--- src/rtl/pipe_stage_skid.sv ---
// Pipeline-stage register with a valid/ready handshake, flush (bubble insertion) and an
// optional two-entry skid buffer that makes in_ready depend on registered state only.
module pipe_stage_skid #(
   parameter int unsigned CTRL_WIDTH = 32'd18,
   parameter int unsigned DATA_WIDTH = 32'd175,
   parameter int unsigned SKID       = 32'd1,
   parameter int unsigned FLUSH_DATA = 32'd1
) (
   input  logic                  clk,
   input  logic                  rst,
   input  logic                  flush,
   input  logic                  in_valid,
   output logic                  in_ready,
   input  logic [CTRL_WIDTH-1:0] in_ctrl,
   input  logic [DATA_WIDTH-1:0] in_data,
   output logic                  out_valid,
   input  logic                  out_ready,
   output logic [CTRL_WIDTH-1:0] out_ctrl,
   output logic [DATA_WIDTH-1:0] out_data,
   output logic [1:0]            count
);

   localparam bit HAS_SKID  = (SKID != 32'd0);
   localparam bit CLR_DATA  = (FLUSH_DATA != 32'd0);

   // Encoding is {S.valid, M.valid}; S is only ever valid while M is valid.
   typedef enum logic [1:0] {
      ST_EMPTY = 2'b00,
      ST_ONE   = 2'b01,
      ST_FULL  = 2'b11
   } state_e;

   state_e                state_q, state_d;
   logic [CTRL_WIDTH-1:0] m_ctrl_q, m_ctrl_d;
   logic [DATA_WIDTH-1:0] m_data_q, m_data_d;
   logic [CTRL_WIDTH-1:0] s_ctrl_q, s_ctrl_d;
   logic [DATA_WIDTH-1:0] s_data_q, s_data_d;
   logic                  m_valid_s;
   logic                  s_valid_s;
   logic                  accept_s;
   logic                  drain_s;

   assign m_valid_s = (state_q == ST_ONE) || (state_q == ST_FULL);
   assign s_valid_s = (state_q == ST_FULL);

   // With the skid buffer, ready never looks at out_ready, which breaks the ready chain.
   assign in_ready  = HAS_SKID ? (!s_valid_s && !rst)
                               : ((!m_valid_s || out_ready) && !rst);
   assign accept_s  = in_valid && in_ready;
   assign drain_s   = m_valid_s && out_ready;

   assign out_valid = m_valid_s;
   assign out_ctrl  = m_ctrl_q;
   assign out_data  = m_data_q;
   assign count     = {1'b0, m_valid_s} + {1'b0, s_valid_s};

   // Next-state and next-entry selection for the M/S pair.
   always_comb begin
      state_d  = state_q;
      m_ctrl_d = m_ctrl_q;
      m_data_d = m_data_q;
      s_ctrl_d = s_ctrl_q;
      s_data_d = s_data_q;
      case (state_q)
         ST_EMPTY: begin
            if (accept_s) begin
               m_ctrl_d = in_ctrl;
               m_data_d = in_data;
               state_d  = ST_ONE;
            end else begin
               state_d  = ST_EMPTY;
            end
         end
         ST_ONE: begin
            if (accept_s && drain_s) begin
               m_ctrl_d = in_ctrl;
               m_data_d = in_data;
            end else if (drain_s) begin
               m_ctrl_d = {CTRL_WIDTH{1'b0}};
               state_d  = ST_EMPTY;
            end else if (accept_s && HAS_SKID) begin
               s_ctrl_d = in_ctrl;
               s_data_d = in_data;
               state_d  = ST_FULL;
            end else begin
               state_d  = ST_ONE;
            end
         end
         ST_FULL: begin
            if (drain_s) begin
               m_ctrl_d = s_ctrl_q;
               m_data_d = s_data_q;
               s_ctrl_d = {CTRL_WIDTH{1'b0}};
               state_d  = ST_ONE;
            end else begin
               state_d  = ST_FULL;
            end
         end
         default: begin
            state_d  = ST_EMPTY;
            m_ctrl_d = {CTRL_WIDTH{1'b0}};
            s_ctrl_d = {CTRL_WIDTH{1'b0}};
         end
      endcase
   end

   // State and entry registers; rst and flush clear identically and win over the handshake.
   always_ff @(posedge clk) begin
      if (rst || flush) begin
         state_q  <= ST_EMPTY;
         m_ctrl_q <= {CTRL_WIDTH{1'b0}};
         s_ctrl_q <= {CTRL_WIDTH{1'b0}};
         if (CLR_DATA) begin
            m_data_q <= {DATA_WIDTH{1'b0}};
            s_data_q <= {DATA_WIDTH{1'b0}};
         end else begin
            m_data_q <= m_data_q;
            s_data_q <= s_data_q;
         end
      end else begin
         state_q  <= state_d;
         m_ctrl_q <= m_ctrl_d;
         m_data_q <= m_data_d;
         s_ctrl_q <= s_ctrl_d;
         s_data_q <= s_data_d;
      end
   end

endmodule

--- config.mk ---
export PLATFORM = ihp-sg13g2
export DESIGN_NAME = pipe_stage_skid
export DESIGN_NICKNAME = d
export VERILOG_FILES = /design/src/rtl/pipe_stage_skid.sv
export SDC_FILE = /design/constraint.sdc
export NUM_CORES = 1
export LEC_CHECK = 0
export BUFFER_PORTS_ARGS = -buffer_cell sg13g2_buf_2
export CORE_ASPECT_RATIO = 0.6
export CORE_MARGIN = 22
export CORE_UTILIZATION = 35
export CTS_CLUSTER_DIAMETER = 60
export DETAILED_ROUTE_END_ITERATION = 10
export PLACE_DENSITY_LB_ADDON = 0.2
export SKIP_LAST_GASP = 1
export SLEW_MARGIN = 20
export SYNTH_ARGS = -nofsm -noshare
export SYNTH_HDL_FRONTEND = slang
export SYNTH_SLANG_ARGS = --single-unit
export TNS_END_PERCENT = 100
--- constraint.sdc ---
create_clock -name clk -period 1.6 [get_ports clk]
set_clock_uncertainty 0.15 [all_clocks]
set_input_delay 0.16 -clock clk [delete_from_list [all_inputs] [get_ports clk]]
set_output_delay 0.16 -clock clk [all_outputs]
set_load 0.03 [all_outputs]
--- ihp-sg13g2_excerpts/config.mk ---
# Excerpt of ihp-sg13g2/config.mk
# A value set with ?= is a default, which the design's own settings replace.
export DONT_USE_CELLS += \
sg13g2_lgcp_1 \
sg13g2_sighold \
sg13g2_slgcp_1 \
sg13g2_dfrbp_2
export CORE_MARGIN ?= 17.5
export PLACE_DENSITY ?= 0.65
export MIN_ROUTING_LAYER    ?= Metal2
export MAX_ROUTING_LAYER    ?= Metal5
--- ihp-sg13g2_excerpts/tech.lef ---
# Excerpt of ihp-sg13g2/lef/sg13g2_tech.lef
LAYER Metal2
  TYPE ROUTING ;
  DIRECTION VERTICAL ;
  PITCH 0.48 ;
  WIDTH 0.20 ;
END Metal2
LAYER Metal3
  TYPE ROUTING ;
  DIRECTION HORIZONTAL ;
  PITCH 0.42 ;
  WIDTH 0.20 ;
END Metal3
LAYER Metal4
  TYPE ROUTING ;
  DIRECTION VERTICAL ;
  PITCH 0.48 ;
  WIDTH 0.20 ;
END Metal4
LAYER Metal5
  TYPE ROUTING ;
  DIRECTION HORIZONTAL ;
  PITCH 0.42 ;
  WIDTH 0.20 ;
END Metal5
# Excerpt of ihp-sg13g2/lef/sg13g2_stdcell.lef
SITE CoreSite
  CLASS CORE ;
  SIZE 0.48 BY 3.78 ;
END CoreSite
--- ihp-sg13g2_excerpts/setRC.tcl ---
# Excerpt of ihp-sg13g2/setRC.tcl
# Resistance in kohm and capacitance in pF, per um of wire. Final timing uses extracted values instead.
set_layer_rc -layer Metal2 -resistance 2.53519E-03 -capacitance 1.69121E-04
set_layer_rc -layer Metal3 -resistance 1.54329E-03 -capacitance 1.82832E-04
set_layer_rc -layer Metal4 -resistance 6.31424E-04 -capacitance 1.66454E-04
set_layer_rc -layer Metal5 -resistance 6.84051E-04 -capacitance 8.57431E-05
set_wire_rc -signal -resistance 2.07259E-03 -capacitance 1.73072E-04
set_wire_rc -clock -resistance 2.48603E-03 -capacitance 1.44812E-04
--- ihp-sg13g2_excerpts/cells.lib ---
/* Excerpt of the cell library that the flow read, with its values unchanged. Cells: for some kinds
   of gate, the type with the most instances after synthesis. Some cells of the worst setup path
   after synthesis are included. Some of that path's arcs have their delay table, in full. The other
   tables are samples, cut to their first index points. Everything else is left out. */
/* ihp-sg13g2/lib/sg13g2_stdcell_typ_1p20V_25C.lib */
library (sg13g2_stdcell_typ_1p20V_25C) {
  delay_model : table_lookup;
  capacitive_load_unit (1,pf);
  leakage_power_unit : "1pW";
  time_unit : "1ns";
  voltage_unit : "1V";
  nom_temperature : 25;
  nom_voltage : 1.2;
  operating_conditions (sg13g2_stdcell_typ_1p20V_25C) {
    process : 1;
    temperature : 25;
    voltage : 1.2;
  }
  power_lut_template (POWER_7x7ds1) {
    variable_1 : input_transition_time;
    variable_2 : total_output_net_capacitance;
  }
  lu_table_template (TIMING_DELAY_7x7ds1) {
    variable_1 : input_net_transition;
    variable_2 : total_output_net_capacitance;
  }
  power_lut_template (passive_POWER_7x1ds1) {
    variable_1 : input_transition_time;
  }
  cell (sg13g2_a21oi_1) {
    area : 9.072;
    cell_leakage_power : 114.477;
    pin (Y) {
      direction : "output";
      function : "!((A1*A2)+B1)";
    }
    pin (A1) {
      direction : "input";
      capacitance : 0.00301392;
      rise_capacitance : 0.00298592;
      fall_capacitance : 0.00304192;
    }
    pin (A2) {
      direction : "input";
      capacitance : 0.00304949;
      rise_capacitance : 0.00309582;
      fall_capacitance : 0.00300316;
    }
    pin (B1) {
      direction : "input";
      capacitance : 0.00287829;
      rise_capacitance : 0.0029488;
      fall_capacitance : 0.00280779;
    }
  }
  cell (sg13g2_and2_1) {
    area : 9.072;
    pin (X) {
      direction : "output";
      function : "(A*B)";
      timing () {
        related_pin : "A";
        timing_sense : positive_unate;
        timing_type : combinational;
        cell_rise (TIMING_DELAY_7x7ds1) {
          index_1 ("0.0186, 0.0966, 0.174, 0.3294, 0.6408, 1.263, 2.5074");
          index_2 ("0.001, 0.0234, 0.039, 0.0648, 0.108, 0.18, 0.3");
          values ( \
            "0.0662975, 0.135082, 0.178785, 0.250414, 0.370133, 0.569514, 0.901405", \
            "0.0984872, 0.168245, 0.211872, 0.283658, 0.403311, 0.603293, 0.934841", \
            "0.119611, 0.190195, 0.234048, 0.305842, 0.425474, 0.624939, 0.957404", \
            "0.149466, 0.222967, 0.266575, 0.337999, 0.457728, 0.657588, 0.989787", \
            "0.189275, 0.270038, 0.31354, 0.384691, 0.503639, 0.703789, 1.03538", \
            "0.24278, 0.336912, 0.380839, 0.4522, 0.570777, 0.769751, 1.10164", \
            "0.314294, 0.430414, 0.478318, 0.550556, 0.670703, 0.870141, 1.2022" \
          );
        }
      }
    }
    pin (A) {
      direction : "input";
      capacitance : 0.00254256;
      rise_capacitance : 0.00254437;
      fall_capacitance : 0.00254074;
    }
    pin (B) {
      direction : "input";
      capacitance : 0.00253612;
      rise_capacitance : 0.0025895;
      fall_capacitance : 0.00248274;
    }
  }
  cell (sg13g2_dfrbpq_1) {
    area : 48.9888;
    cell_leakage_power : 510.516;
    pin (Q) {
      direction : "output";
      function : "IQ";
    }
    pin (CLK) {
      direction : "input";
      capacitance : 0.00276968;
      rise_capacitance : 0.00296935;
      fall_capacitance : 0.00253673;
      internal_power () {
        rise_power (passive_POWER_7x1ds1) {
          index_1 ("0.0186, 0.0966");
          values ( \
            "0.0110468, 0.0106605" \
          );
        }
      }
    }
    pin (D) {
      direction : "input";
      capacitance : 0.00141962;
      rise_capacitance : 0.00140953;
      fall_capacitance : 0.00142972;
    }
    pin (RESET_B) {
      direction : "input";
      capacitance : 0.00508666;
      rise_capacitance : 0.00509659;
      fall_capacitance : 0.00507838;
    }
    ff (IQ,IQN) {
      clear : "RESET_B'";
      clocked_on : "CLK";
      next_state : "D";
    }
  }
  cell (sg13g2_mux2_1) {
    area : 18.144;
    cell_leakage_power : 246.339;
    pin (X) {
      direction : "output";
      function : "(!S*A0)+(S*A1)";
      internal_power () {
        related_pin : "S";
        rise_power (POWER_7x7ds1) {
          index_1 ("0.0186, 0.0966, 0.174");
          index_2 ("0.001, 0.0234, 0.039");
          values ( \
            "0.00907677, 0.00945737, 0.00948487", \
            "0.00898543, 0.00934673, 0.00940513", \
            "0.00895423, 0.00924473, 0.00930633" \
          );
        }
      }
    }
    pin (A0) {
      direction : "input";
      capacitance : 0.00278055;
      rise_capacitance : 0.00282301;
      fall_capacitance : 0.00273808;
    }
    pin (A1) {
      direction : "input";
      capacitance : 0.00288461;
      rise_capacitance : 0.0029269;
      fall_capacitance : 0.00284232;
    }
    pin (S) {
      direction : "input";
      capacitance : 0.00505031;
      rise_capacitance : 0.00509659;
      fall_capacitance : 0.00500403;
    }
  }
  cell (sg13g2_nand2_1) {
    area : 7.2576;
    cell_leakage_power : 81.2456;
    pin (Y) {
      direction : "output";
      function : "!(A*B)";
    }
    pin (A) {
      direction : "input";
      capacitance : 0.00288593;
      rise_capacitance : 0.00292764;
      fall_capacitance : 0.00284422;
    }
    pin (B) {
      direction : "input";
      capacitance : 0.00297812;
      rise_capacitance : 0.00309603;
      fall_capacitance : 0.0028602;
    }
  }
  cell (sg13g2_nor2b_1) {
    area : 9.072;
    pin (Y) {
      direction : "output";
      function : "!(A+!B_N)";
      timing () {
        related_pin : "B_N";
        timing_sense : positive_unate;
        timing_type : combinational;
        cell_rise (TIMING_DELAY_7x7ds1) {
          index_1 ("0.0186, 0.0966, 0.174, 0.3294, 0.6408, 1.263, 2.5074");
          index_2 ("0.001, 0.0234, 0.039, 0.0648, 0.108, 0.18, 0.3");
          values ( \
            "0.0718906, 0.203199, 0.292994, 0.441362, 0.689935, 1.10338, 1.79305", \
            "0.105429, 0.236985, 0.327056, 0.475574, 0.724119, 1.13847, 1.82787", \
            "0.126989, 0.258726, 0.348764, 0.49739, 0.746092, 1.15988, 1.85035", \
            "0.15766, 0.290193, 0.380441, 0.529099, 0.777586, 1.19165, 1.88131", \
            "0.199678, 0.335331, 0.425212, 0.574097, 0.822785, 1.23694, 1.92687", \
            "0.257633, 0.399417, 0.489182, 0.638048, 0.887326, 1.3009, 1.99071", \
            "0.33249, 0.488753, 0.578974, 0.728364, 0.977157, 1.39116, 2.08124" \
          );
        }
      }
    }
    pin (A) {
      direction : "input";
      capacitance : 0.00292348;
      rise_capacitance : 0.00299738;
      fall_capacitance : 0.00284958;
    }
    pin (B_N) {
      direction : "input";
      capacitance : 0.00226593;
      rise_capacitance : 0.00229613;
      fall_capacitance : 0.00223574;
    }
  }
  cell (sg13g2_nor3_1) {
    area : 9.072;
    cell_leakage_power : 95.0841;
    pin (Y) {
      direction : "output";
      function : "!(A+B+C)";
    }
    pin (A) {
      direction : "input";
      capacitance : 0.00301098;
      rise_capacitance : 0.00297013;
      fall_capacitance : 0.00305182;
    }
    pin (B) {
      direction : "input";
      capacitance : 0.00302226;
      rise_capacitance : 0.00301265;
      fall_capacitance : 0.00303188;
    }
    pin (C) {
      direction : "input";
      capacitance : 0.00289876;
      rise_capacitance : 0.00297618;
      fall_capacitance : 0.00282134;
    }
  }
}
* Word level (Yosys, flattened, before mapping)
Cells that the tools add are included.
Word-level totals: bits in registers 388, latch bits 0, RAM bits 0, memory bits (read-only) 0, input port bits 198, output and inout bits 197, logic and storage cells 50, memories 0
Operators by class: add/subtract/negate cells 1, multipliers 0, divide/modulo/power cells 0, order comparisons 0, eq/ne operators 9, shifts and indexed selects 0, mux-type cells 18, bitwise operators 3, reduce and logical (&&, ||, !) cells 14
Operator list (count):
- 2-to-1 mux 175 bit | 3
- one-hot mux 175 bit (3 select lines) | 1
- 2-to-1 mux 18 bit | 6
- one-hot mux 18 bit (3 select lines) | 2
- 2-to-1 mux 2 bit | 4
- != test 2 bit, second input constant | 4
- AND reduction 4 bit | 2
- one-hot mux 2 bit (3 select lines) | 1
- AND reduction 5 bit | 1
- logical AND 1 bit | 4
- != test 2 x 1 -> 1 bit, second input constant | 2
- != test 3 x 2 -> 1 bit, second input constant | 1
- NOT 1 bit | 3
- AND reduction 3 bit | 1
- nonzero test 3 bit | 1
- adder 1 x 1 -> 2 bit | 1
- == test 2 x 1 -> 1 bit, second input constant | 1
- == test 2 bit, second input constant | 1
- zero test 1 bit | 2
- zero test 2 bit | 1
- logical OR 1 bit | 2
- 2-to-1 mux 1 bit | 1

* Longest topological paths before layout
depth in word-level cells 8, gate-level depth with buffers 9, depth with buffers taken out 4

* Least setup slack after synthesis
Ideal clock, no wire load.
path kind reg-to-reg, start point reg state_q[0], end point reg s_ctrl_q[10], library setup time 0.118 ns, arrival time 1.168 ns, data required time 1.332 ns, slack 0.164 ns, stages on the path, launching flop included 8, buffers on the path 3, clock period less this slack 1.436 ns, cells stage by stage dfrbpq_1 -> buf_8 -> nor2b_1 -> and2_1 -> buf_4 -> buf_2 -> and2_1 -> mux2_1
On the way: cells in the longest elaborated chain, start to end 7, elaborated cells between the ends (all ways) 16, classes of those cells 6 x eq/ne; 1 x mux; 1 x bitwise; 8 x reduce/logical
RTL lines:
- start: declaration | RTL line 33 | state_e state_q, state_d;
- start signal: assignment | RTL line 121 | state_q <= state_d;
- == test 2 bit | RTL line 43, 44, 64
- zero test 1 bit | RTL line 47 | assign in_ready = HAS_SKID ? (!s_valid_s && !rst)
- logical AND 1 bit | RTL line 47
- logical AND 1 bit | RTL line 49 | assign accept_s = in_valid && in_ready;
- logical AND 1 bit | RTL line 75 | if (accept_s && drain_s) begin
- != test 2 bit (no line)
- AND reduction 5 bit (no line)
- end signal: assignment | RTL line 112 | s_ctrl_q <= {CTRL_WIDTH{1'b0}};
- end signal: assignment | RTL line 124 | s_ctrl_q <= s_ctrl_d;
- end: declaration | RTL line 36 | logic [CTRL_WIDTH-1:0] s_ctrl_q, s_ctrl_d;
Several ways; a longest one is shown, not always the timed one. A chain may end at the register's enable or synchronous reset.

* Final worst setup path
start point in in_valid, end point reg m_data_q[73] (netlist: out_data[73])
On the way: cells in the longest elaborated chain, start to end 4, elaborated cells between the ends (all ways) 5, classes of those cells 2 x eq/ne; 3 x reduce/logical
RTL lines:
- start: declaration | RTL line 12 | input logic in_valid,
- logical AND 1 bit * | RTL line 49
- logical AND 1 bit | RTL line 75
- != test 2 x 1 -> 1 bit (no line)
- AND reduction 4 bit (no line) *
- end signal: assignment | RTL line 114 | m_data_q <= {DATA_WIDTH{1'b0}};
- end signal: assignment | RTL line 117 | m_data_q <= m_data_q;
- end signal: assignment | RTL line 123 | m_data_q <= m_data_d;
- end: declaration | RTL line 35 | logic [DATA_WIDTH-1:0] m_data_q, m_data_d;
Every way passes the cells marked *; elsewhere a longest branch is shown, timed or not.

* Cells and area after synthesis, for the excerpt's cell types
Cells by type:
- dfrbpq_1 | count 388, area of all instances 19007.7 µm²
- a21oi_1 | count 354, area of all instances 3211.5 µm²
- nor3_1 | count 352, area of all instances 3193.3 µm²
- nand2_1 | count 352, area of all instances 2554.7 µm²
- mux2_1 | count 194, area of all instances 3519.9 µm²
- and2_1 | count 38, area of all instances 344.7 µm²
- nor2b_1 | count 1, area of all instances 9.1 µm²
- other types (16) | count 295, area of all instances 3587.0 µm²
- all cells | count 1974, area of all instances 35427.9 µm²

* Slew, load and delay along the worst setup path after synthesis
Ideal clock, no wire load.
Launch: path kind reg-to-reg, clock arrival at the launching flip-flop 0.0000 ns
Arcs:
- dfrbpq_1 | arc CLK->Q, edge in and out rise->rise, slew at the input 0.0000 ns, fanout 2, load 0.0387 pF, cell delay 0.2549 ns
- buf_8 | arc A->X, edge in and out rise->rise, slew at the input 0.1644 ns, fanout 7, load 0.0216 pF, cell delay 0.1236 ns
- nor2b_1 | arc B_N->Y, edge in and out rise->rise, slew at the input 0.0312 ns, fanout 2, load 0.0325 pF, cell delay 0.2613 ns
- and2_1 | arc A->X, edge in and out rise->rise, slew at the input 0.2813 ns, fanout 1, load 0.0039 pF, cell delay 0.1495 ns
- buf_4 | arc A->X, edge in and out rise->rise, slew at the input 0.0390 ns, fanout 9, load 0.0234 pF, cell delay 0.1001 ns
- buf_2 | arc A->X, edge in and out rise->rise, slew at the input 0.0411 ns, fanout 10, load 0.0259 pF, cell delay 0.1052 ns
- and2_1 | arc B->X, edge in and out rise->rise, slew at the input 0.0639 ns, fanout 1, load 0.0029 pF, cell delay 0.0948 ns
- mux2_1 | arc A1->X, edge in and out rise->rise, slew at the input 0.0272 ns, fanout 1, load 0.0014 pF, cell delay 0.0789 ns
At the end point: arrival time 1.1684 ns, data required time 1.3323 ns, slack 0.1639 ns

==> results by group <==
Worst setup path
  – Worst setup SP type: primary input
  – Arrival time worst endpoint: 1.54 ns
  – CP endpoint kind: register
  – CP max FO: 8
  – Worst R2R End: out_ctrl[4]
  – Path depth of the worst reg2reg path: 6
  – CP peak stage delay: 0.36 ns
  – Slowest cell on crit path: dlygate4sd3_1
  – Crit path kind: in2reg
  – CP Cell Sequence: dlygate4sd3_1, buf_2, nand2b_1, nand2_1, buf_8, buf_4, buf_1, a21oi_1, nor3_1
  – Family with the most delay on the worst path: buffers and inverters
  – Crit path buf inv count: 5
  – R2r setup slk: 0.09 ns
  – Worst EP required: 1.59 ns
  – RR Startpoint: state_q[0]

Detailed routing
  – First-pass detailed-route iteration total: 4
  – Total wire length: 91770 um
  – Initial drt markers: 763
  – DR WL/cell: 29.02 um
  – Vias per cell: 5.470
  – DRC viols: 0
  – ANT nets after route: 0
  – Via count: 17300

STA
  – Max Freq: 644.6 MHz
  – Fin crit period: 1.551 ns
  – Crit share post-route: 96.97%
  – Max-fanout violation count: 0
  – Setup ws final: 0.04856 ns
  – Least-Margin Pin Slew: 0.3228 ns
  – Normalized max-slew margin: 87.13%
  – RSZ-0062 raised after global routing: yes
  – Final Hold Fails: 0
  – Slew Viols, Final: 0
  – Final setup vio count: 0

Synth
  – Mean area per synthesized cell: 17.95 sq um
  – Syn. warnings: 1
  – Distinct cells, synth: 23
  – Register area share after synthesis: 53.65%
  – Commonest cells in the netlist: 388 x dfrbpq_1, 354 x a21oi_1, 352 x nand2_1, 352 x nor3_1, 194 x mux2_1
  – Top-count cell post-synth: dfrbpq_1
  – Top FF cell, synth: dfrbpq_1
  – Synth top area share: 53.65%
  – Seq cells post-synth: 388
  – Post-Syn Instances: 1974
  – Synth area leaders: dfrbpq_1 54%, mux2_1 9.9%, a21oi_1 9.1%
  – Cell Area, Synth: 35430 sq um
  – Post-synth top area cell: dfrbpq_1

Final layout
  – Sequential cell area: 19010 sq um
  – Antenna fix cells: 0
  – Area growth, synth to finish: 36.95%
  – Share of cells above drive strength 1: 18.28%
  – Final nets: 3344
  – Fillers: 5874
  – Area of the multi-input gates: 13770 sq um
  – Finished Core Util: 48.12%

Placed design
  – GP Congestion: 0.5250
  – Post-detail-place hpwl: 73540 um
  – Port buffer count: 394
  – Pre-CTS setup slack: -0.1078 ns

Clocking
  – Clk slew on worst S/H paths: 0.02 ns
  – Clock Path Buffers: 3
  – Clk root buf: buf_16
  – CTS Buf Count: 62
  – Clock Latency Late Sink: 0.28 ns
  – H-tree Lvls: 3
  – CTS tree: built
  – Num Clock Sinks: 388

Floorplanning
  – Die Wd: 454.7 um
  – Core Area: 100800 sq um
  – Initial Utilization: 35.13%
  – Die height: 290.4 um
  – Area of the die: 132100 sq um
  – # IOs: 395
  – TAP cells: 0
  – Row cnt: 65

Worst hold path
  – Hold-critical path depth: 2
  – Min-delay src: out_data[27]
  – Hold Path End: out_data[27]
  – Worst hold path class: reg2reg

Power
  – Sequential power share: 54.5%
  – Combinational Power Share: 7.5%
  – PwrDens: 508.6 nW/um^2
  – Maximum vdd drop: 0.01560 V
  – Switch Pwr: 4.220 mW
  – P_leak: 3576 nW
  – Clk pwr share: 38.1%
  – Pint: 20.45 mW
  – Switching share of power: 17.10%

Global route
  – Antenna violations before repair: 0
  – All-Layer GR Usage: 8.807%
  – First-pass GRT wire length: 137500 um
  – Pin count of the biggest net entering global routing: 9
  – Vias in the first global route: 18790
  – Grt total ovfl: 0

Run
  – Max Cap Viol: 0

Run status
  – Outcome: completed
-- stage by stage --
stage / setup TNS (ns) / power [mW] / instance area, sq um / std cells / hold WS, ns
floorplan: 0 / 14.46 / 38240 / 2361 / 0.1158
global placement: -3.045 / 15.06 / 42060 / 2885 / 0.1324
detailed placement: -3.869 / 15.07 / 42060 / 2885 / 0.1330
CTS: 0 / 24.81 / 48440 / 3160 / 0.08259
global route: -0.07780 / 25.35 / 48520 / 3162 / 0.1153
finish: 0 / 24.68 / 48520 / 3162 / 0.1383
-- worst register-to-register path: cells and delay by family (launching register included) --
kind | cells | stage delay (ns)
AND/OR/NAND/NOR | 2 | 0.14
flip-flops | 1 | 0.26
AO/OA/AOI/OAI | 2 | 0.37
buffers and inverters | 2 | 0.46
-- how the worst max path moves through the flow --
stage,startpoint,end,slack [ns],cells past startpoint
6_report,in_valid,out_data[73],0.05,9
5_1_grt,state_q[0],s_data_q[54],-0.02,7
4_1_cts,out_ready,out_data[35],0.01,8
3_5_place_dp,rst,s_data_q[43],-0.11,8
3_3_place_gp,rst,s_data_q[165],-0.09,8
2_1_floorplan,state_q[0],s_ctrl_q[10],0.16,7
-- per-layer routing --
layer   vias up  wire length [um]  GRT usage, %
Metal4        0              1209      0.006355
Metal5        -                 0             0
Metal2     7948             49780         21.36
Metal3      207             40770         14.53
Metal1     9141                 -             -
-- cells by family (layout without fill, tap and decap cells) --
group	count (synthesis)	after routing	share of synthesized area (%)
AND/OR/NAND/NOR	774	774	17.91
buffers and inverters	207	1008	7.534
other	1	388	0.02049
flip-flops	388	388	53.65
AO/OA/AOI/OAI	410	410	10.95
multiplexers	194	194	9.935
-- sequential cells by signal, summed over array words and instances, names as in the netlist --
signal	cells
out_data	175
s_data_q	175
out_ctrl	18
s_ctrl_q	18
state_q	2
-- layout make-up --
cell class | instances | area share [%]
tie cells | 388 | 5.804
repair buffers | 924 | 20.05
clock inverters | 10 | 0.1384
clock buffers | 70 | 6.410
multi-input cells | 1378 | 28.37
flip-flops and latches | 388 | 39.18
inverters | 4 | 0.04862
-- layout by cell type, fill, tap and decap left out, types with 2 or more instances in the layout --
master / synthesis / layout
nor2b_2: 2 / 2
a21oi_1: 354 / 353
and2_1: 38 / 38
nand2_1: 352 / 351
nor2_1: 25 / 25
dlygate4sd3_1: 0 / 196
inv_2: 1 / 2
buf_8: 39 / 17
tiehi: 1 / 388
buf_4: 58 / 25
nor3_1: 352 / 351
buf_2: 63 / 459
dfrbpq_1: 388 / 388
a21o_1: 18 / 18
a221oi_1: 17 / 17
buf_16: 0 / 67
inv_1: 3 / 10
o21ai_1: 20 / 20
buf_1: 43 / 230
mux2_1: 194 / 194
inv_4: 0 / 2
-- power groups by stage --
stage | clock network, mW | registers, mW | logic [mW]
3_5_place_dp | 0 | 13.6 | 1.52
3_3_place_gp | 0 | 13.5 | 1.52
4_1_cts | 9.53 | 13.4 | 1.83
6_report | 9.39 | 13.4 | 1.84
5_1_grt | 9.89 | 13.4 | 2.02
2_1_floorplan | 0 | 13.7 | 0.775
-- timing repair --
item | in CTS | in global routing
resized for setup | 2 | 25
pin swaps | 0 | 2
hold buffers | 196 | 0
hold endpoints to repair | 270 | 0
setup buffers | 0 | 2
setup endpoints to repair | 85 | 149
No activity file was read; power rests on OpenSTA's default activity.
